[config.mk]
export PLATFORM = asap7
export DESIGN_NAME = ex_operand_stage
export DESIGN_NICKNAME = d
export VERILOG_FILES = /design/src/rtl/ex_operand_stage.sv
export SDC_FILE = /design/constraint.sdc
export NUM_CORES = 1
export LEC_CHECK = 0
export BUFFER_PORTS_ARGS = -buffer_cell BUFx2_ASAP7_75t_R
export CORE_MARGIN = 1.2
export CORE_UTILIZATION = 45
export CORNER = BC
export DETAILED_ROUTE_END_ITERATION = 10
export PLACE_DENSITY = 0.73
export SYNTH_ARGS = -nofsm -noshare
export SYNTH_HDL_FRONTEND = slang
export SYNTH_SLANG_ARGS = --single-unit
[constraint.sdc]
# times in ps, capacitances in fF
create_clock -name clk -period 1105 [get_ports clk]
set_clock_uncertainty 5 [all_clocks]
set_input_delay 110.5 -clock clk [delete_from_list [all_inputs] [get_ports clk]]
set_output_delay 110.5 -clock clk [all_outputs]
set_load 0.5 [all_outputs]
[src/rtl/ex_operand_stage.sv]
// Operand-select pipeline register in front of the ALU: captures one decoded
// instruction from ID, holds it across stalls and forwards MEM/WB results.

package ex_operand_pkg;
    typedef enum logic [3:0] {
        ALU_DEFAULT = 4'd0,
        ALU_ADD,
        ALU_SUB,
        ALU_AND,
        ALU_OR,
        ALU_XOR,
        ALU_SLL,
        ALU_SRL,
        ALU_SRA,
        ALU_SLT,
        ALU_SLTU
    } alu_op_enum;
endpackage

module ex_operand_stage
    import ex_operand_pkg::*;
#(
    parameter int XLEN = 64,
    parameter int RW   = 5
) (
    input  logic            clk,
    input  logic            rst,
    input  logic            id_valid,
    output logic            id_ready,
    input  logic [XLEN-1:0] id_pc,
    input  logic [RW-1:0]   id_rs1,
    input  logic [RW-1:0]   id_rs2,
    input  logic [RW-1:0]   id_rd,
    input  logic [XLEN-1:0] id_rs1_data,
    input  logic [XLEN-1:0] id_rs2_data,
    input  logic [XLEN-1:0] id_imm,
    input  alu_op_enum      id_alu_op,
    input  logic [1:0]      id_asel,
    input  logic            id_bsel,
    input  logic            id_we_reg,
    input  logic            fwd_mem_we,
    input  logic [RW-1:0]   fwd_mem_rd,
    input  logic [XLEN-1:0] fwd_mem_data,
    input  logic            fwd_wb_we,
    input  logic [RW-1:0]   fwd_wb_rd,
    input  logic [XLEN-1:0] fwd_wb_data,
    input  logic            flush,
    output logic            ex_valid,
    input  logic            ex_ready,
    output logic [XLEN-1:0] alu_a,
    output logic [XLEN-1:0] alu_b,
    output alu_op_enum      alu_op,
    output logic [XLEN-1:0] ex_pc,
    output logic [RW-1:0]   ex_rd,
    output logic            ex_we_reg,
    output logic [XLEN-1:0] ex_store_data
);

    logic            r_valid;
    logic [XLEN-1:0] r_pc;
    logic [RW-1:0]   r_rs1;
    logic [RW-1:0]   r_rs2;
    logic [RW-1:0]   r_rd;
    logic [XLEN-1:0] r_r1;
    logic [XLEN-1:0] r_r2;
    logic [XLEN-1:0] r_imm;
    alu_op_enum      r_alu_op;
    logic [1:0]      r_asel;
    logic            r_bsel;
    logic            r_we_reg;

    logic            w_load;
    logic            w_xfer;
    logic            w_hold;
    logic            w_wb_hit1;
    logic            w_wb_hit2;
    logic [XLEN-1:0] w_op1;
    logic [XLEN-1:0] w_op2;

    // MEM is younger than WB, so it wins; x0 never forwards.
    function automatic logic [XLEN-1:0] fwd(input logic [RW-1:0]   rs,
                                            input logic [XLEN-1:0] q);
        if (fwd_mem_we && fwd_mem_rd == rs && rs != '0)
            return fwd_mem_data;
        else if (fwd_wb_we && fwd_wb_rd == rs && rs != '0)
            return fwd_wb_data;
        else
            return q;
    endfunction

    assign id_ready  = !r_valid || ex_ready;
    assign w_load    = id_valid && id_ready;
    assign w_xfer    = r_valid && ex_ready;
    assign w_hold    = r_valid && !ex_ready && !flush;
    assign w_wb_hit1 = fwd_wb_we && fwd_wb_rd == r_rs1 && r_rs1 != '0;
    assign w_wb_hit2 = fwd_wb_we && fwd_wb_rd == r_rs2 && r_rs2 != '0;

    // NOTE: sequential state uses non-blocking assignments only, so every
    // register samples pre-edge values regardless of statement order.
    always_ff @(posedge clk or posedge rst) begin
        if (rst) begin
            r_valid  <= 1'b0;
            r_pc     <= '0;
            r_rs1    <= '0;
            r_rs2    <= '0;
            r_rd     <= '0;
            r_r1     <= '0;
            r_r2     <= '0;
            r_imm    <= '0;
            r_alu_op <= ALU_DEFAULT;
            r_asel   <= '0;
            r_bsel   <= 1'b0;
            r_we_reg <= 1'b0;
        end else begin
            if (flush)
                r_valid <= 1'b0;
            else if (w_load)
                r_valid <= 1'b1;
            else if (w_xfer)
                r_valid <= 1'b0;

            if (w_load && !flush) begin
                r_pc     <= id_pc;
                r_rs1    <= id_rs1;
                r_rs2    <= id_rs2;
                r_rd     <= id_rd;
                r_r1     <= id_rs1_data;
                r_r2     <= id_rs2_data;
                r_imm    <= id_imm;
                r_alu_op <= id_alu_op;
                r_asel   <= id_asel;
                r_bsel   <= id_bsel;
                r_we_reg <= id_we_reg;
            end else if (w_hold) begin
                // A retiring WB producer would otherwise vanish during the stall.
                if (w_wb_hit1)
                    r_r1 <= fwd_wb_data;
                if (w_wb_hit2)
                    r_r2 <= fwd_wb_data;
            end
        end
    end

    assign w_op1 = fwd(r_rs1, r_r1);
    assign w_op2 = fwd(r_rs2, r_r2);

    always_comb begin
        alu_a = '0;
        case (r_asel)
            2'd0:    alu_a = w_op1;
            2'd1:    alu_a = r_pc;
            default: alu_a = '0;
        endcase
    end

    assign alu_b         = r_bsel ? r_imm : w_op2;
    assign ex_store_data = w_op2;
    assign alu_op        = r_valid ? r_alu_op : ALU_DEFAULT;
    assign ex_we_reg     = r_valid && r_we_reg;
    assign ex_valid      = r_valid;
    assign ex_pc         = r_pc;
    assign ex_rd         = r_rd;

endmodule

==> flow_summary.html, run 1 <==
<table>
<tr><th>Metric</th><th>Value</th></tr>
<tr><th colspan="2">Clock network</th></tr>
<tr><td>Post-cts sizing count</td><td>0</td></tr>
<tr><td>Clk sinks</td><td>280</td></tr>
<tr><td>Count of buffers added by post-CTS timing repair for setup</td><td>0</td></tr>
<tr><td>CTS tree</td><td>done</td></tr>
<tr><td>Clock-pin slew on the worst setup and hold paths</td><td>15 ps</td></tr>
<tr><td>Clock root buffer master</td><td>BUFx8_ASAP7_75t_R</td></tr>
<tr><td>Clock insertion delay at the later pin of the skew report</td><td>68 ps</td></tr>
<tr><td># H-tree levels</td><td>1</td></tr>
<tr><td>Maximum root-to-sink buffer count</td><td>3</td></tr>
<tr><td>Number of clock buffers inserted by TritonCTS</td><td>17</td></tr>
<tr><td># hold bufs at CTS</td><td>0</td></tr>
<tr><th colspan="2">Die</th></tr>
<tr><td>Initial core utilization</td><td>0.4552</td></tr>
<tr><td>Area of the core</td><td>621.1 µm²</td></tr>
<tr><td># IOs</td><td>692</td></tr>
<tr><td>Count of standard-cell rows</td><td>92</td></tr>
<tr><td>Area of the die</td><td>754.3 µm²</td></tr>
<tr><td>Die Ht</td><td>27.46 µm</td></tr>
<tr><td>Horizontal die dimension</td><td>27.46 µm</td></tr>
<tr><th colspan="2">Layout</th></tr>
<tr><td>Number of diodes added for antenna fixing</td><td>0</td></tr>
<tr><td>Layout cell share with drive strength beyond 1</td><td>0.4441</td></tr>
<tr><td>Area growth from synthesis to final layout</td><td>20.87%</td></tr>
<tr><td>Final nets</td><td>3242</td></tr>
<tr><td>Final core occ</td><td>0.5502</td></tr>
<tr><th colspan="2">Setup path</th></tr>
<tr><td>Critical register-to-register path startpoint</td><td>r_rs1[4]$_DFFE_PP0P_</td></tr>
<tr><td>Maximum fanout count along the critical path</td><td>39</td></tr>
<tr><td>Reg-to-Reg End</td><td>r_r1[0]$_DFFE_PP0P_</td></tr>
<tr><td>Nature of the critical path startpoint</td><td>flop</td></tr>
<tr><td>Data required time at the worst endpoint</td><td>990 ps</td></tr>
<tr><td>Reg-to-reg setup timing slack</td><td>575 ps</td></tr>
<tr><td>Crit end category</td><td>primary output</td></tr>
<tr><td>Path depth of the worst reg2reg path</td><td>6</td></tr>
<tr><td>Data arrival time at the worst-slack endpoint</td><td>529 ps</td></tr>
<tr><td>Startpoint-to-endpoint class of the critical path</td><td>flop to primary output</td></tr>
<tr><th colspan="2">Logic synthesis</th></tr>
<tr><td>Most used DFF post-synth</td><td>DFFASRHQNx1_ASAP7_75t_R</td></tr>
<tr><td>Total number of yosys warnings</td><td>1</td></tr>
<tr><td>Leading area contributor after synthesis</td><td>DFFASRHQNx1_ASAP7_75t_R</td></tr>
<tr><td>Area share of the largest cell type after synthesis</td><td>0.3755</td></tr>
<tr><td>Share of synthesized area occupied by flip-flops and latches</td><td>0.3755</td></tr>
<tr><td>Unique masters post-synth</td><td>38</td></tr>
<tr><td>Main area contributors after synthesis</td><td>DFFASRHQNx1_ASAP7_75t_R (38%), OA21x2_ASAP7_75t_R (5.7%), OA31x2_ASAP7_75t_R (4.8%), NAND2x1_ASAP7_75t_R (4.7%), AND3x1_ASAP7_75t_R (3.9%)</td></tr>
<tr><td>Most frequent cell after synthesis</td><td>DFFASRHQNx1_ASAP7_75t_R</td></tr>
<tr><td>Post-synth ARST share</td><td>1.000</td></tr>
<tr><td>Mean area per synthesized cell</td><td>0.1404 µm²</td></tr>
<tr><td>Combined area of all synthesized cells</td><td>282.7 µm²</td></tr>
<tr><td>Most used standard cells in the synthesized netlist</td><td>DFFASRHQNx1_ASAP7_75t_R (280), OA21x2_ASAP7_75t_R (157), NAND2x1_ASAP7_75t_R (151), BUFx2_ASAP7_75t_R (147), INVx1_ASAP7_75t_R (141)</td></tr>
<tr><td>Number of flip-flops and latches in the synthesized netlist</td><td>280</td></tr>
<tr><td>Cell count after synthesis</td><td>2014</td></tr>
<tr><th colspan="2">Routing</th></tr>
<tr><td>Total routed wirelength</td><td>9.787 mm</td></tr>
<tr><td>TritonRoute pass-1 iters</td><td>5</td></tr>
<tr><td>Detail-routed net length per standard cell</td><td>3.249 µm</td></tr>
<tr><td>Iteration-0 DRC Markers</td><td>669</td></tr>
<tr><td>Via density per instance</td><td>8.473</td></tr>
<tr><td>Number of antenna-violating nets in the routed design</td><td>0</td></tr>
<tr><td>Detailed-route DRC error count</td><td>0</td></tr>
<tr><td>Vias after detailed routing</td><td>25.52k</td></tr>
<tr><th colspan="2">Placement</th></tr>
<tr><td>Count of input and output buffers</td><td>691</td></tr>
<tr><td>Post-Place Setup Slack</td><td>501.6 ps</td></tr>
<tr><td>Final RePlAce weighted congestion</td><td>0.5944</td></tr>
<tr><td>Final HPWL from detailed placement</td><td>7.043 mm</td></tr>
<tr><th colspan="2">Flow run</th></tr>
<tr><td>Number of max-cap violations</td><td>0</td></tr>
<tr><th colspan="2">STA</th></tr>
<tr><td>RSZ-0062 raised after global routing</td><td>false</td></tr>
<tr><td>Top achievable clock speed</td><td>1551 MHz</td></tr>
<tr><td>Number of slew-limit violations in the final report</td><td>0</td></tr>
<tr><td>Post-route worst setup slack</td><td>460.2 ps</td></tr>
<tr><td>Tightest slew margin relative to the limit</td><td>0.09441</td></tr>
<tr><td>Tightest hold margin</td><td>33.14 ps</td></tr>
<tr><td>Transition at the pin with the smallest max-transition slack</td><td>289.8 ps</td></tr>
<tr><td>Shortest clock period the worst path allows after layout</td><td>644.8 ps</td></tr>
<tr><td>Post-route clock period utilization</td><td>0.5836</td></tr>
<tr><td>Final setup vio count</td><td>0</td></tr>
<tr><td>Setup TNS after final layout</td><td>0 ps</td></tr>
<tr><td>Hold Violations, Final</td><td>0</td></tr>
<tr><th colspan="2">Hold path</th></tr>
<tr><td>Tightest Hold Check Type</td><td>flop to flop</td></tr>
<tr><td>Start point of the worst min-delay path</td><td>r_r1[19]$_DFFE_PP0P_</td></tr>
<tr><td>Hold EP</td><td>r_r1[19]$_DFFE_PP0P_</td></tr>
<tr><td>Worst hold path stage count</td><td>1</td></tr>
<tr><th colspan="2">Power and ir drop</th></tr>
<tr><td>Internal Dissipation</td><td>0.8951 mW</td></tr>
<tr><td>Switching share of power</td><td>0.3430</td></tr>
<tr><td>Peak supply drop</td><td>1.348 mV</td></tr>
<tr><td>Logic pwr share</td><td>0.420</td></tr>
<tr><td>Relative contribution of sequential cells to total power</td><td>0.361</td></tr>
<tr><td>Switching power summed over all nets</td><td>0.4674 mW</td></tr>
<tr><td>Fraction of power consumed by the clock network</td><td>0.218</td></tr>
<tr><td>Cell Pwr Density</td><td>3988 nW/µm²</td></tr>
<tr><td>Leakage power</td><td>174.9 nW</td></tr>
<tr><th colspan="2">Global route</th></tr>
<tr><td>First-pass GRT wire length</td><td>14.12 mm</td></tr>
<tr><td>Total grt overflow</td><td>0</td></tr>
<tr><td>Number of global-route vias before repair</td><td>22.33k</td></tr>
<tr><td>All-Layer GR Usage</td><td>0.1480</td></tr>
<tr><td>Largest net degree at the start of global routing</td><td>98</td></tr>
<tr><th colspan="2">Status</th></tr>
<tr><td>Result of the run</td><td>finished, final reports clean</td></tr>
</table>
## worst max-delay path, stage by stage, from the launching register on
cell and delay [ps]:
DFFASRHQNx1_ASAP7_75t_R 58, AND2x2_ASAP7_75t_R 24, OR5x2_ASAP7_75t_R 69, NOR2x2_ASAP7_75t_R 83
BUFx3_ASAP7_75t_R 49, OA31x2_ASAP7_75t_R 48, AO21x2_ASAP7_75t_R 16, BUFx2_ASAP7_75t_R 13
## power groups by stage
stage	Combinational, mW	Sequential [mW]	Clock, mW
final	0.573	0.492	0.297
after global routing	0.593	0.495	0.309
after global placement	0.561	0.498	0
after CTS	0.567	0.492	0.299
after floorplan	0.405	0.503	0
after detailed placement	0.564	0.500	0
## cell type report
cell class	count	area (µm²)
Clock buffer	25	6.065
Clock inverter	4	0.5686
Fill cell	3131	279.4
Inverter	141	6.240
Multi-Input combinational cell	1380	152.0
Sequential cell	280	106.1
Tap cell	184	5.365
Tie cell	280	12.25
Timing Repair Buffer	718	53.09
## metrics by stage
| step | instances | total power [mW] | area [µm²] |
|---|---|---|---|
| 2_1_floorplan | 2293 | 0.9078 | 294.9 |
| 3_3_place_gp | 2983 | 1.059 | 335.1 |
| 3_5_place_dp | 2983 | 1.065 | 335.1 |
| 4_1_cts | 3012 | 1.358 | 341.7 |
| 5_1_grt | 3012 | 1.397 | 341.7 |
| 6_report | 3012 | 1.363 | 341.7 |
## how the worst max path moves through the flow
stage	from	to	slack (ps)	depth (start not counted)
final	r_rs2[1]$_DFFE_PP0P_	alu_b[9]	460	7
after global placement	fwd_mem_rd[4]	alu_b[15]	501	8
after detailed placement	fwd_mem_rd[4]	alu_b[15]	502	8
after global routing	r_rs2[1]$_DFFE_PP0P_	alu_b[9]	466	7
after CTS	r_rs2[1]$_DFFE_PP0P_	alu_b[15]	488	7
after floorplan	rst	ex_pc[0]$_DFFE_PP0P_	455	1
## per-layer routing
| metal | GRT usage | vias up | part of all wire | wire (µm) |
|---|---|---|---|---|
| M3 | 0.2861 | 2722 | 0.46 | 4459 |
| M2 | 0.3227 | 13750 | 0.31 | 3047 |
| M1 | - | 8554 | - | - |
| M7 | 0 | - | 0 | 0 |
| M6 | 0 | 0 | 0.00041 | 4 |
| M5 | 0.05568 | 6 | 0.065 | 639 |
| M4 | 0.06490 | 489 | 0.17 | 1636 |
## logic make-up (layout without fill, tap and decap cells)
| group | Yosys count | in the layout | synth area share |
|---|---|---|---|
| XOR/XNOR | 15 | 15 | 0.008664 |
| other | 1 | 280 | 0.0001547 |
| buffers and inverters | 353 | 888 | 0.08881 |
| AND/OR/NAND/NOR | 619 | 619 | 0.1950 |
| flip-flops | 280 | 280 | 0.3755 |
| AO/OA/AOI/OAI | 746 | 746 | 0.3319 |
## layout by cell type, fill, tap and decap left out, types with 2 or more instances in the layout
cell,n
OR3x2_ASAP7_75t_R,6
BUFx2_ASAP7_75t_R,695
BUFx16f_ASAP7_75t_R,14
INVx3_ASAP7_75t_R,3
NAND3x2_ASAP7_75t_R,3
AND3x1_ASAP7_75t_R,127
OR3x1_ASAP7_75t_R,124
AND4x2_ASAP7_75t_R,2
AO32x1_ASAP7_75t_R,64
OR2x2_ASAP7_75t_R,127
AOI21x1_ASAP7_75t_R,64
NOR2x2_ASAP7_75t_R,2
INVx1_ASAP7_75t_R,138
XNOR2x2_ASAP7_75t_R,5
AND2x2_ASAP7_75t_R,4
TIEHIx1_ASAP7_75t_R,280
AOI22x1_ASAP7_75t_R,65
OA21x2_ASAP7_75t_R,157
INVx4_ASAP7_75t_R,2
NAND2x2_ASAP7_75t_R,3
BUFx6f_ASAP7_75t_R,6
DFFASRHQNx1_ASAP7_75t_R,280
AND4x1_ASAP7_75t_R,2
OAI22x1_ASAP7_75t_R,66
AOI211x1_ASAP7_75t_R,3
AO21x1_ASAP7_75t_R,76
XOR2x2_ASAP7_75t_R,7
NOR2x1_ASAP7_75t_R,68
XNOR2x1_ASAP7_75t_R,3
OA31x2_ASAP7_75t_R,62
NAND2x1_ASAP7_75t_R,148
AO21x2_ASAP7_75t_R,60
AO221x1_ASAP7_75t_R,64
OA211x2_ASAP7_75t_R,64
BUFx3_ASAP7_75t_R,21
BUFx8_ASAP7_75t_R,6
Power figures use the tool's default switching activity.
==> run 2: changes to the inputs <==
- ABC_AREA: default -> 1
- PLACE_DENSITY: 0.73 -> 0.74
- clock period: 1105 -> 565 ps (I/O delays scaled with it)
==> flow_summary.html, run 2 <==
<table>
<tr><th>Metric</th><th>Value</th></tr>
<tr><th colspan="2">STA</th></tr>
<tr><td>Transition at the pin with the smallest max-transition slack</td><td>274.3 ps</td></tr>
<tr><td>Final setup vio count</td><td>0</td></tr>
<tr><td>Tightest slew margin relative to the limit</td><td>0.1427</td></tr>
<tr><td>Hold Violations, Final</td><td>0</td></tr>
<tr><td>Post-route clock period utilization</td><td>0.8538</td></tr>
<tr><td>Top achievable clock speed</td><td>2073 MHz</td></tr>
<tr><td>Shortest clock period the worst path allows after layout</td><td>482.4 ps</td></tr>
<tr><td>Setup TNS after final layout</td><td>0 ps</td></tr>
<tr><td>RSZ-0062 raised after global routing</td><td>false</td></tr>
<tr><td>Number of slew-limit violations in the final report</td><td>0</td></tr>
<tr><th colspan="2">Routing</th></tr>
<tr><td>Detail-routed net length per standard cell</td><td>2.583 µm</td></tr>
<tr><td>Number of antenna-violating nets in the routed design</td><td>0</td></tr>
<tr><td>M2 Wirelength</td><td>3.389 mm</td></tr>
<tr><td>Routed wire length on M3</td><td>4.822 mm</td></tr>
<tr><td>Detailed-route DRC error count</td><td>0</td></tr>
<tr><td>Vias after detailed routing</td><td>29.06k</td></tr>
<tr><td>Via density per instance</td><td>7.192</td></tr>
<tr><td>Iteration-0 DRC Markers</td><td>431</td></tr>
<tr><td>Total routed wirelength</td><td>10.44 mm</td></tr>
<tr><td>Detailed-routed wire length on M4</td><td>1.632 mm</td></tr>
<tr><td>TritonRoute pass-1 iters</td><td>6</td></tr>
<tr><th colspan="2">Setup path</th></tr>
<tr><td>Data required time at the worst endpoint</td><td>503 ps</td></tr>
<tr><td>Data arrival time at the worst-slack endpoint</td><td>421 ps</td></tr>
<tr><td>Worst path buffer plus inverter count</td><td>4</td></tr>
<tr><td>Largest stage delay on the critical path</td><td>60 ps</td></tr>
<tr><td>Delay-heaviest family, CP</td><td>buffers and inverters</td></tr>
<tr><td>Nature of the critical path startpoint</td><td>flop</td></tr>
<tr><td>Crit end category</td><td>primary output</td></tr>
<tr><td>Maximum fanout count along the critical path</td><td>30</td></tr>
<tr><td>Cell type with the highest occurrence count on the critical path</td><td>OAI21x1_ASAP7_75t_R</td></tr>
<tr><td>Startpoint-to-endpoint class of the critical path</td><td>flop to primary output</td></tr>
<tr><td>List of cells traversed by the critical path</td><td>XNOR2x2, NOR2x1, INVx1, NOR2x2, INVx2, BUFx3, OAI21x1, AOI21x1, OAI21x1, BUFx2</td></tr>
<tr><td>Reg-to-reg setup timing slack</td><td>190 ps</td></tr>
<tr><td>Slowest-stage cell, CP</td><td>NOR2x2_ASAP7_75t_R</td></tr>
<tr><th colspan="2">Placement</th></tr>
<tr><td>Final HPWL from detailed placement</td><td>7.766 mm</td></tr>
<tr><td>Count of input and output buffers</td><td>691</td></tr>
<tr><td>Final RePlAce weighted congestion</td><td>0.6008</td></tr>
<tr><th colspan="2">Power and ir drop</th></tr>
<tr><td>Switching power summed over all nets</td><td>1.334 mW</td></tr>
<tr><td>Relative contribution of sequential cells to total power</td><td>0.289</td></tr>
<tr><td>Logic pwr share</td><td>0.515</td></tr>
<tr><td>Internal Dissipation</td><td>1.766 mW</td></tr>
<tr><td>Peak supply drop</td><td>5.958 mV</td></tr>
<tr><td>Cell Pwr Density</td><td>7365 nW/µm²</td></tr>
<tr><td>Switching share of power</td><td>0.4304</td></tr>
<tr><td>Fraction of power consumed by the clock network</td><td>0.196</td></tr>
<tr><td>Leakage power</td><td>204.6 nW</td></tr>
<tr><th colspan="2">Global route</th></tr>
<tr><td>All-Layer GR Usage</td><td>0.1385</td></tr>
<tr><td>Number of global-route vias before repair</td><td>26.15k</td></tr>
<tr><td>Total grt overflow</td><td>0</td></tr>
<tr><td>First-pass GRT wire length</td><td>15.30 mm</td></tr>
<tr><td>Largest net degree at the start of global routing</td><td>104</td></tr>
<tr><th colspan="2">Logic synthesis</th></tr>
<tr><td>Area share of the largest cell type after synthesis</td><td>0.3191</td></tr>
<tr><td>Leading area contributor after synthesis</td><td>DFFASRHQNx1_ASAP7_75t_R</td></tr>
<tr><td>Total number of yosys warnings</td><td>1</td></tr>
<tr><td>Most used DFF post-synth</td><td>DFFASRHQNx1_ASAP7_75t_R</td></tr>
<tr><td>Cell count after synthesis</td><td>2612</td></tr>
<tr><td>Post-synth ARST share</td><td>1.000</td></tr>
<tr><td>Most used standard cells in the synthesized netlist</td><td>OAI21x1_ASAP7_75t_R (514), INVx1_ASAP7_75t_R (399), NOR2x1_ASAP7_75t_R (296), DFFASRHQNx1_ASAP7_75t_R (280), AOI21x1_ASAP7_75t_R (258)</td></tr>
<tr><td>Number of flip-flops and latches in the synthesized netlist</td><td>280</td></tr>
<tr><td>Unique masters post-synth</td><td>30</td></tr>
<tr><td>Most frequent cell after synthesis</td><td>OAI21x1_ASAP7_75t_R</td></tr>
<tr><td>Main area contributors after synthesis</td><td>DFFASRHQNx1_ASAP7_75t_R (32%), OAI21x1_ASAP7_75t_R (18%), AOI21x1_ASAP7_75t_R (9.0%), NOR2x1_ASAP7_75t_R (7.8%), NAND3x1_ASAP7_75t_R (6.2%)</td></tr>
<tr><td>Share of synthesized area occupied by flip-flops and latches</td><td>0.3191</td></tr>
<tr><td>Combined area of all synthesized cells</td><td>332.6 µm²</td></tr>
<tr><td>Mean area per synthesized cell</td><td>0.1274 µm²</td></tr>
<tr><th colspan="2">Layout</th></tr>
<tr><td>Most common cell after layout, fill and taps aside</td><td>BUFx2_ASAP7_75t_R</td></tr>
<tr><td>Layout cell share with drive strength beyond 1</td><td>0.3208</td></tr>
<tr><td>Top library cells by usage in the layout, fill and taps aside</td><td>BUFx2_ASAP7_75t_R (1004), OAI21x1_ASAP7_75t_R (514), INVx1_ASAP7_75t_R (398), NOR2x1_ASAP7_75t_R (290)</td></tr>
<tr><td>Number of inserted filler cells in the final layout</td><td>3745</td></tr>
<tr><td>Number of diodes added for antenna fixing</td><td>0</td></tr>
<tr><td>Final nets</td><td>4202</td></tr>
<tr><td>Area growth from synthesis to final layout</td><td>26.54%</td></tr>
<tr><td>Final core occ</td><td>0.5751</td></tr>
<tr><th colspan="2">Die</th></tr>
<tr><td>Area of the core</td><td>731.9 µm²</td></tr>
<tr><td># IOs</td><td>692</td></tr>
<tr><td>Area of the die</td><td>875.5 µm²</td></tr>
<tr><td>Initial core utilization</td><td>0.4545</td></tr>
<tr><td>Die Ht</td><td>29.59 µm</td></tr>
<tr><td>Horizontal die dimension</td><td>29.59 µm</td></tr>
<tr><td>Count of standard-cell rows</td><td>100</td></tr>
<tr><th colspan="2">Status</th></tr>
<tr><td>Result of the run</td><td>finished, final reports clean</td></tr>
<tr><th colspan="2">Clock network</th></tr>
<tr><td>CTS tree</td><td>done</td></tr>
<tr><td>Number of clock buffers inserted by TritonCTS</td><td>18</td></tr>
<tr><td>Post-cts sizing count</td><td>0</td></tr>
<tr><td>Maximum root-to-sink buffer count</td><td>3</td></tr>
<tr><td>Clock root buffer master</td><td>BUFx8_ASAP7_75t_R</td></tr>
<tr><td>Clk sinks</td><td>280</td></tr>
<tr><td>Count of buffers added by post-CTS timing repair for setup</td><td>0</td></tr>
<tr><td>Clock-pin slew on the worst setup and hold paths</td><td>16 ps</td></tr>
<tr><td>Clock insertion delay at the later pin of the skew report</td><td>70 ps</td></tr>
<tr><td># H-tree levels</td><td>1</td></tr>
<tr><th colspan="2">Hold path</th></tr>
<tr><td>Tightest Hold Check Type</td><td>primary input to async pin</td></tr>
<tr><th colspan="2">Flow run</th></tr>
<tr><td>Number of max-cap violations</td><td>0</td></tr>
</table>
==> run 2: cell count changes in the layout (fill, tap and decap cells not counted), sizes merged, moves of 125 or more <==
| cell | previous run | this run |
|---|---|---|
| OAI21 | 0 | 514 |
| BUF | 743 | 1099 |
| INV | 144 | 412 |
| NOR2 | 70 | 297 |
| AOI21 | 64 | 258 |
| OA21 | 157 | 1 |
| OR3 | 130 | 0 |
| NAND3 | 3 | 129 |
| AND3 | 127 | 2 |
==> run 2: cell families after synthesis <==
family          count (synthesis)  synth area share
other cells                     1         0.0001315
compound gates                930            0.3129
flops                         280            0.3191
xor+xnor                       15          0.007276
buf+inv                       613            0.1142
simple gates                  773            0.2464
==> run 2: power by group through the flow <==
stage	registers, mW	logic [mW]	clock network (mW)
detailed placement	0.908	1.53	0
global placement	0.908	1.52	0
finish	0.896	1.60	0.607
global route	0.902	1.66	0.634
floorplan	0.892	1.16	0
CTS	0.896	1.58	0.611
==> run 2: cell type report <==
| class | count | area [µm²] | area share |
|---|---|---|---|
| clock inverter | 9 | 0.9914 | 0.002355 |
| tap | 251 | 7.319 | 0.01739 |
| timing repair buffer | 1076 | 81.28 | 0.1931 |
| clock buffer | 23 | 6.051 | 0.01437 |
| multi-input combinational | 1718 | 189.0 | 0.4490 |
| inverter | 404 | 17.90 | 0.04253 |
| sequential | 280 | 106.1 | 0.2522 |
| tie | 280 | 12.25 | 0.02909 |
==> run 2: routing by layer <==
layer | part of all wire | global-route usage | vias to the layer above
M4 | 0.16 | 0.05931 | 514
M1 | - | - | 10410
M3 | 0.46 | 0.2719 | 2544
M7 | 0 | 0 | -
M6 | 0 | 0 | 0
M5 | 0.057 | 0.03877 | 2
M2 | 0.32 | 0.3110 | 15590
==> run 2: what timing repair did <==
action | CTS | global route
endpoints found under the hold margin | 289 | 15
endpoints found under the setup margin | 0 | 0
hold buffers | 295 | 15
==> run 2: final timing paths <==
kind,start,endpoint,depth (start not counted)
max,r_rs1[0]$_DFFE_PP0P_,alu_a[25],10
min,rst,ex_rd[2]$_DFFE_PP0P_,3
max reg2reg,ex_valid$_DFFE_PP0P_,r_we_reg$_DFFE_PP0P_,7
min reg2reg,r_r2[55]$_DFFE_PP0P_,r_r2[55]$_DFFE_PP0P_,3
max in group asynchronous,rst,r_imm[38]$_DFFE_PP0P_,4
min in group clk,id_pc[33],ex_pc[33]$_DFFE_PP0P_,3
==> run 2: stage by stage <==
step / total power, mW / std cells / hold WS (ps) / setup slack [ps] / instance area (µm²)
2_1_floorplan: 2.056 / 2891 / 44.55 / 240.5 / 344.9
3_3_place_gp: 2.430 / 3699 / 45.60 / 155.5 / 391.3
3_5_place_dp: 2.439 / 3699 / 46.02 / 154.4 / 391.3
4_1_cts: 3.089 / 4026 / 0.005183 / 93.28 / 419.8
5_1_grt: 3.200 / 4041 / 0.2043 / 70.72 / 420.9
6_report: 3.100 / 4041 / 0.6757 / 82.60 / 420.9
==> run 2: worst register-to-register path, stage delays in order, from the launching register on <==
cell	delay, ps
DFFASRHQNx1_ASAP7_75t_R	70
OR2x6_ASAP7_75t_R	34
AND2x2_ASAP7_75t_R	17
INVx3_ASAP7_75t_R	25
NOR2x2_ASAP7_75t_R	65
BUFx6f_ASAP7_75t_R	53
NOR2x1_ASAP7_75t_R	75
AO21x1_ASAP7_75t_R	16
==> run 3: changes to the inputs <==
- CORE_ASPECT_RATIO: default -> 2
==> flow_summary.html, run 3 (synthesis results as in run 2) <==
<table>
<tr><th>Metric</th><th>Value</th></tr>
<tr><th colspan="2">Power and ir drop</th></tr>
<tr><td>Leakage power</td><td>203.3 nW</td></tr>
<tr><td>Cell Pwr Density</td><td>7240 nW/µm²</td></tr>
<tr><td>Peak supply drop</td><td>3.073 mV</td></tr>
<tr><th colspan="2">Setup path</th></tr>
<tr><td>Delay-heaviest family, CP</td><td>simple AND/OR/NAND/NOR gates</td></tr>
<tr><td>Crit end category</td><td>primary output</td></tr>
<tr><td>Worst path buffer plus inverter count</td><td>2</td></tr>
<tr><td>List of cells traversed by the critical path</td><td>AND3x1, NAND2x1, NAND2x2, OR2x2, BUFx3, AOI21x1, AOI21x1, BUFx2</td></tr>
<tr><td>Data required time at the worst endpoint</td><td>503 ps</td></tr>
<tr><td>Slowest-stage cell, CP</td><td>DFFASRHQNx1_ASAP7_75t_R</td></tr>
<tr><td>Largest stage delay on the critical path</td><td>69 ps</td></tr>
<tr><td>Nature of the critical path startpoint</td><td>flop</td></tr>
<tr><td>Maximum fanout count along the critical path</td><td>29</td></tr>
<tr><td>Origin of the worst setup path</td><td>r_rs2[4]$_DFFE_PP0P_</td></tr>
<tr><td>Cell type with the highest occurrence count on the critical path</td><td>AOI21x1_ASAP7_75t_R</td></tr>
<tr><td>Data arrival time at the worst-slack endpoint</td><td>427 ps</td></tr>
<tr><td>Critical register-to-register path startpoint</td><td>ex_valid$_DFFE_PP0P_</td></tr>
<tr><td>Startpoint-to-endpoint class of the critical path</td><td>flop to primary output</td></tr>
<tr><th colspan="2">STA</th></tr>
<tr><td>Setup TNS after final layout</td><td>0 ps</td></tr>
<tr><td>Transition at the pin with the smallest max-transition slack</td><td>287.6 ps</td></tr>
<tr><td>Number of slew-limit violations in the final report</td><td>0</td></tr>
<tr><td>Top achievable clock speed</td><td>2049 MHz</td></tr>
<tr><td>RSZ-0062 raised after global routing</td><td>false</td></tr>
<tr><td>Post-route clock period utilization</td><td>0.8637</td></tr>
<tr><td>Tightest hold margin</td><td>-0.004163 ps</td></tr>
<tr><td>Shortest clock period the worst path allows after layout</td><td>488.0 ps</td></tr>
<tr><td>Final setup vio count</td><td>0</td></tr>
<tr><td>Tightest slew margin relative to the limit</td><td>0.1013</td></tr>
<tr><td>Hold Violations, Final</td><td>1</td></tr>
<tr><th colspan="2">Placement</th></tr>
<tr><td>Final HPWL from detailed placement</td><td>8.066 mm</td></tr>
<tr><td>Final RePlAce weighted congestion</td><td>0.5794</td></tr>
<tr><td>Dpl cells</td><td>3721</td></tr>
<tr><td>Count of input and output buffers</td><td>691</td></tr>
<tr><th colspan="2">Routing</th></tr>
<tr><td>TritonRoute pass-1 iters</td><td>4</td></tr>
<tr><td>Iteration-0 DRC Markers</td><td>487</td></tr>
<tr><td>Detail-routed net length per standard cell</td><td>2.607 µm</td></tr>
<tr><td>Vias after detailed routing</td><td>28.68k</td></tr>
<tr><td>Number of antenna-violating nets in the routed design</td><td>0</td></tr>
<tr><td>Via density per instance</td><td>7.046</td></tr>
<tr><td>Total routed wirelength</td><td>10.61 mm</td></tr>
<tr><td>Detailed-route DRC error count</td><td>0</td></tr>
<tr><th colspan="2">Clock network</th></tr>
<tr><td>Clock insertion delay at the later pin of the skew report</td><td>68 ps</td></tr>
<tr><td>Number of clock buffers inserted by TritonCTS</td><td>16</td></tr>
<tr><td>CTS tree</td><td>done</td></tr>
<tr><td># hold bufs at CTS</td><td>321</td></tr>
<tr><td>Maximum root-to-sink buffer count</td><td>3</td></tr>
<tr><td># H-tree levels</td><td>1</td></tr>
<tr><td>Count of buffers added by post-CTS timing repair for setup</td><td>0</td></tr>
<tr><td>Post-cts sizing count</td><td>0</td></tr>
<tr><td>Clock root buffer master</td><td>BUFx8_ASAP7_75t_R</td></tr>
<tr><td>Clk sinks</td><td>280</td></tr>
<tr><td>Clock-pin slew on the worst setup and hold paths</td><td>14 ps</td></tr>
<tr><th colspan="2">Die</th></tr>
<tr><td>Count of standard-cell rows</td><td>141</td></tr>
<tr><td>Area of the core</td><td>729.8 µm²</td></tr>
<tr><td># IOs</td><td>692</td></tr>
<tr><td>Area of the die</td><td>883.4 µm²</td></tr>
<tr><td>Initial core utilization</td><td>0.4558</td></tr>
<tr><td>Horizontal die dimension</td><td>21.63 µm</td></tr>
<tr><td>Die Ht</td><td>40.85 µm</td></tr>
<tr><th colspan="2">Layout</th></tr>
<tr><td>Final cell count without fillers</td><td>4070</td></tr>
<tr><td>Final core occ</td><td>0.5767</td></tr>
<tr><td>Top library cells by usage in the layout, fill and taps aside</td><td>BUFx2_ASAP7_75t_R (1017), OAI21x1_ASAP7_75t_R (514), INVx1_ASAP7_75t_R (398), NOR2x1_ASAP7_75t_R (290)</td></tr>
<tr><td>Layout cell share with drive strength beyond 1</td><td>0.3205</td></tr>
<tr><td>Number of inserted filler cells in the final layout</td><td>3713</td></tr>
<tr><td>Most common cell after layout, fill and taps aside</td><td>BUFx2_ASAP7_75t_R</td></tr>
<tr><td>Area growth from synthesis to final layout</td><td>26.52%</td></tr>
<tr><td>Final nets</td><td>4204</td></tr>
<tr><td>Number of diodes added for antenna fixing</td><td>0</td></tr>
<tr><th colspan="2">Hold path</th></tr>
<tr><td>Tightest Hold Check Type</td><td>primary input to async pin</td></tr>
<tr><th colspan="2">Global route</th></tr>
<tr><td>Largest net degree at the start of global routing</td><td>85</td></tr>
<tr><td>All-Layer GR Usage</td><td>0.1408</td></tr>
<tr><td>Total grt overflow</td><td>0</td></tr>
<tr><td>Number of global-route vias before repair</td><td>26.50k</td></tr>
<tr><td>First-pass GRT wire length</td><td>15.56 mm</td></tr>
<tr><th colspan="2">Status</th></tr>
<tr><td>Result of the run</td><td>finished, violations left</td></tr>
<tr><td>Violated checks</td><td>negative hold slack</td></tr>
<tr><th colspan="2">Flow run</th></tr>
<tr><td>Number of max-cap violations</td><td>0</td></tr>
</table>
==> run 3: cell type report <==
cell class	count	area, µm²	area share
multi-input cells	1718	189.1	0.4492
clock inverters	5	0.6561	0.001559
clock buffers	21	5.409	0.01285
inverters	404	17.92	0.04258
repair buffers	1080	81.21	0.1930
flip-flops and latches	280	106.1	0.2522
well taps	282	8.223	0.01954
tie cells	280	12.25	0.02910
==> run 3: power breakdown <==
part | switching (mW) | leakage [nW] | internal (mW)
sequential | 0.105 | 31.7 | 0.789
clock | 0.284 | 5.64 | 0.271
combinational | 0.922 | 166 | 0.675
==> run 3: per-layer routing <==
metal,vias up,wire length (µm),part of all wire,GRT usage
M3,2254,5407,0.51,0.3063
M7,-,0,0,0
M6,0,0,0,0
M4,364,1479,0.14,0.05167
M1,10410,-,-,-
M2,15650,3260,0.31,0.2884
M5,2,465,0.044,0.03768
==> run 3: stage by stage <==
step           instance area (µm²)  total power, mW  worst slack, ps
2_1_floorplan                344.9            2.056            240.5
3_3_place_gp                 391.3            2.428            157.2
3_5_place_dp                 391.3            2.439            156.1
4_1_cts                      420.7            3.041            82.34
5_1_grt                      420.9            3.148            62.68
6_report                     420.9            3.047            77.00
==> run 3: final timing paths <==
| kind | endpoint | depth (start not counted) | slack, ps |
|---|---|---|---|
| setup / recovery | alu_b[50] | 8 | 77 |
| max in group asynchronous | r_imm[41]$_DFFE_PP0P_ | 4 | 369 |
| hold reg to reg | r_r2[52]$_DFFE_PP0P_ | 3 | 46 |
| setup reg to reg | r_r1[45]$_DFFE_PP0P_ | 6 | 176 |
| min in group clk | ex_rd[0]$_DFFE_PP0P_ | 3 | 4 |
| hold / removal | ex_rd[1]$_DFFE_PP0P_ | 3 | -0.004 |
==> run 3: worst reg2reg max path, stage delays in order, from the launching register on <==
cell and delay [ps]:
DFFASRHQNx1_ASAP7_75t_R 69, OR2x6_ASAP7_75t_R 31, AO21x2_ASAP7_75t_R 51, INVx6_ASAP7_75t_R 71, BUFx6f_ASAP7_75t_R 99, OR2x2_ASAP7_75t_R 41
OAI21x1_ASAP7_75t_R 6
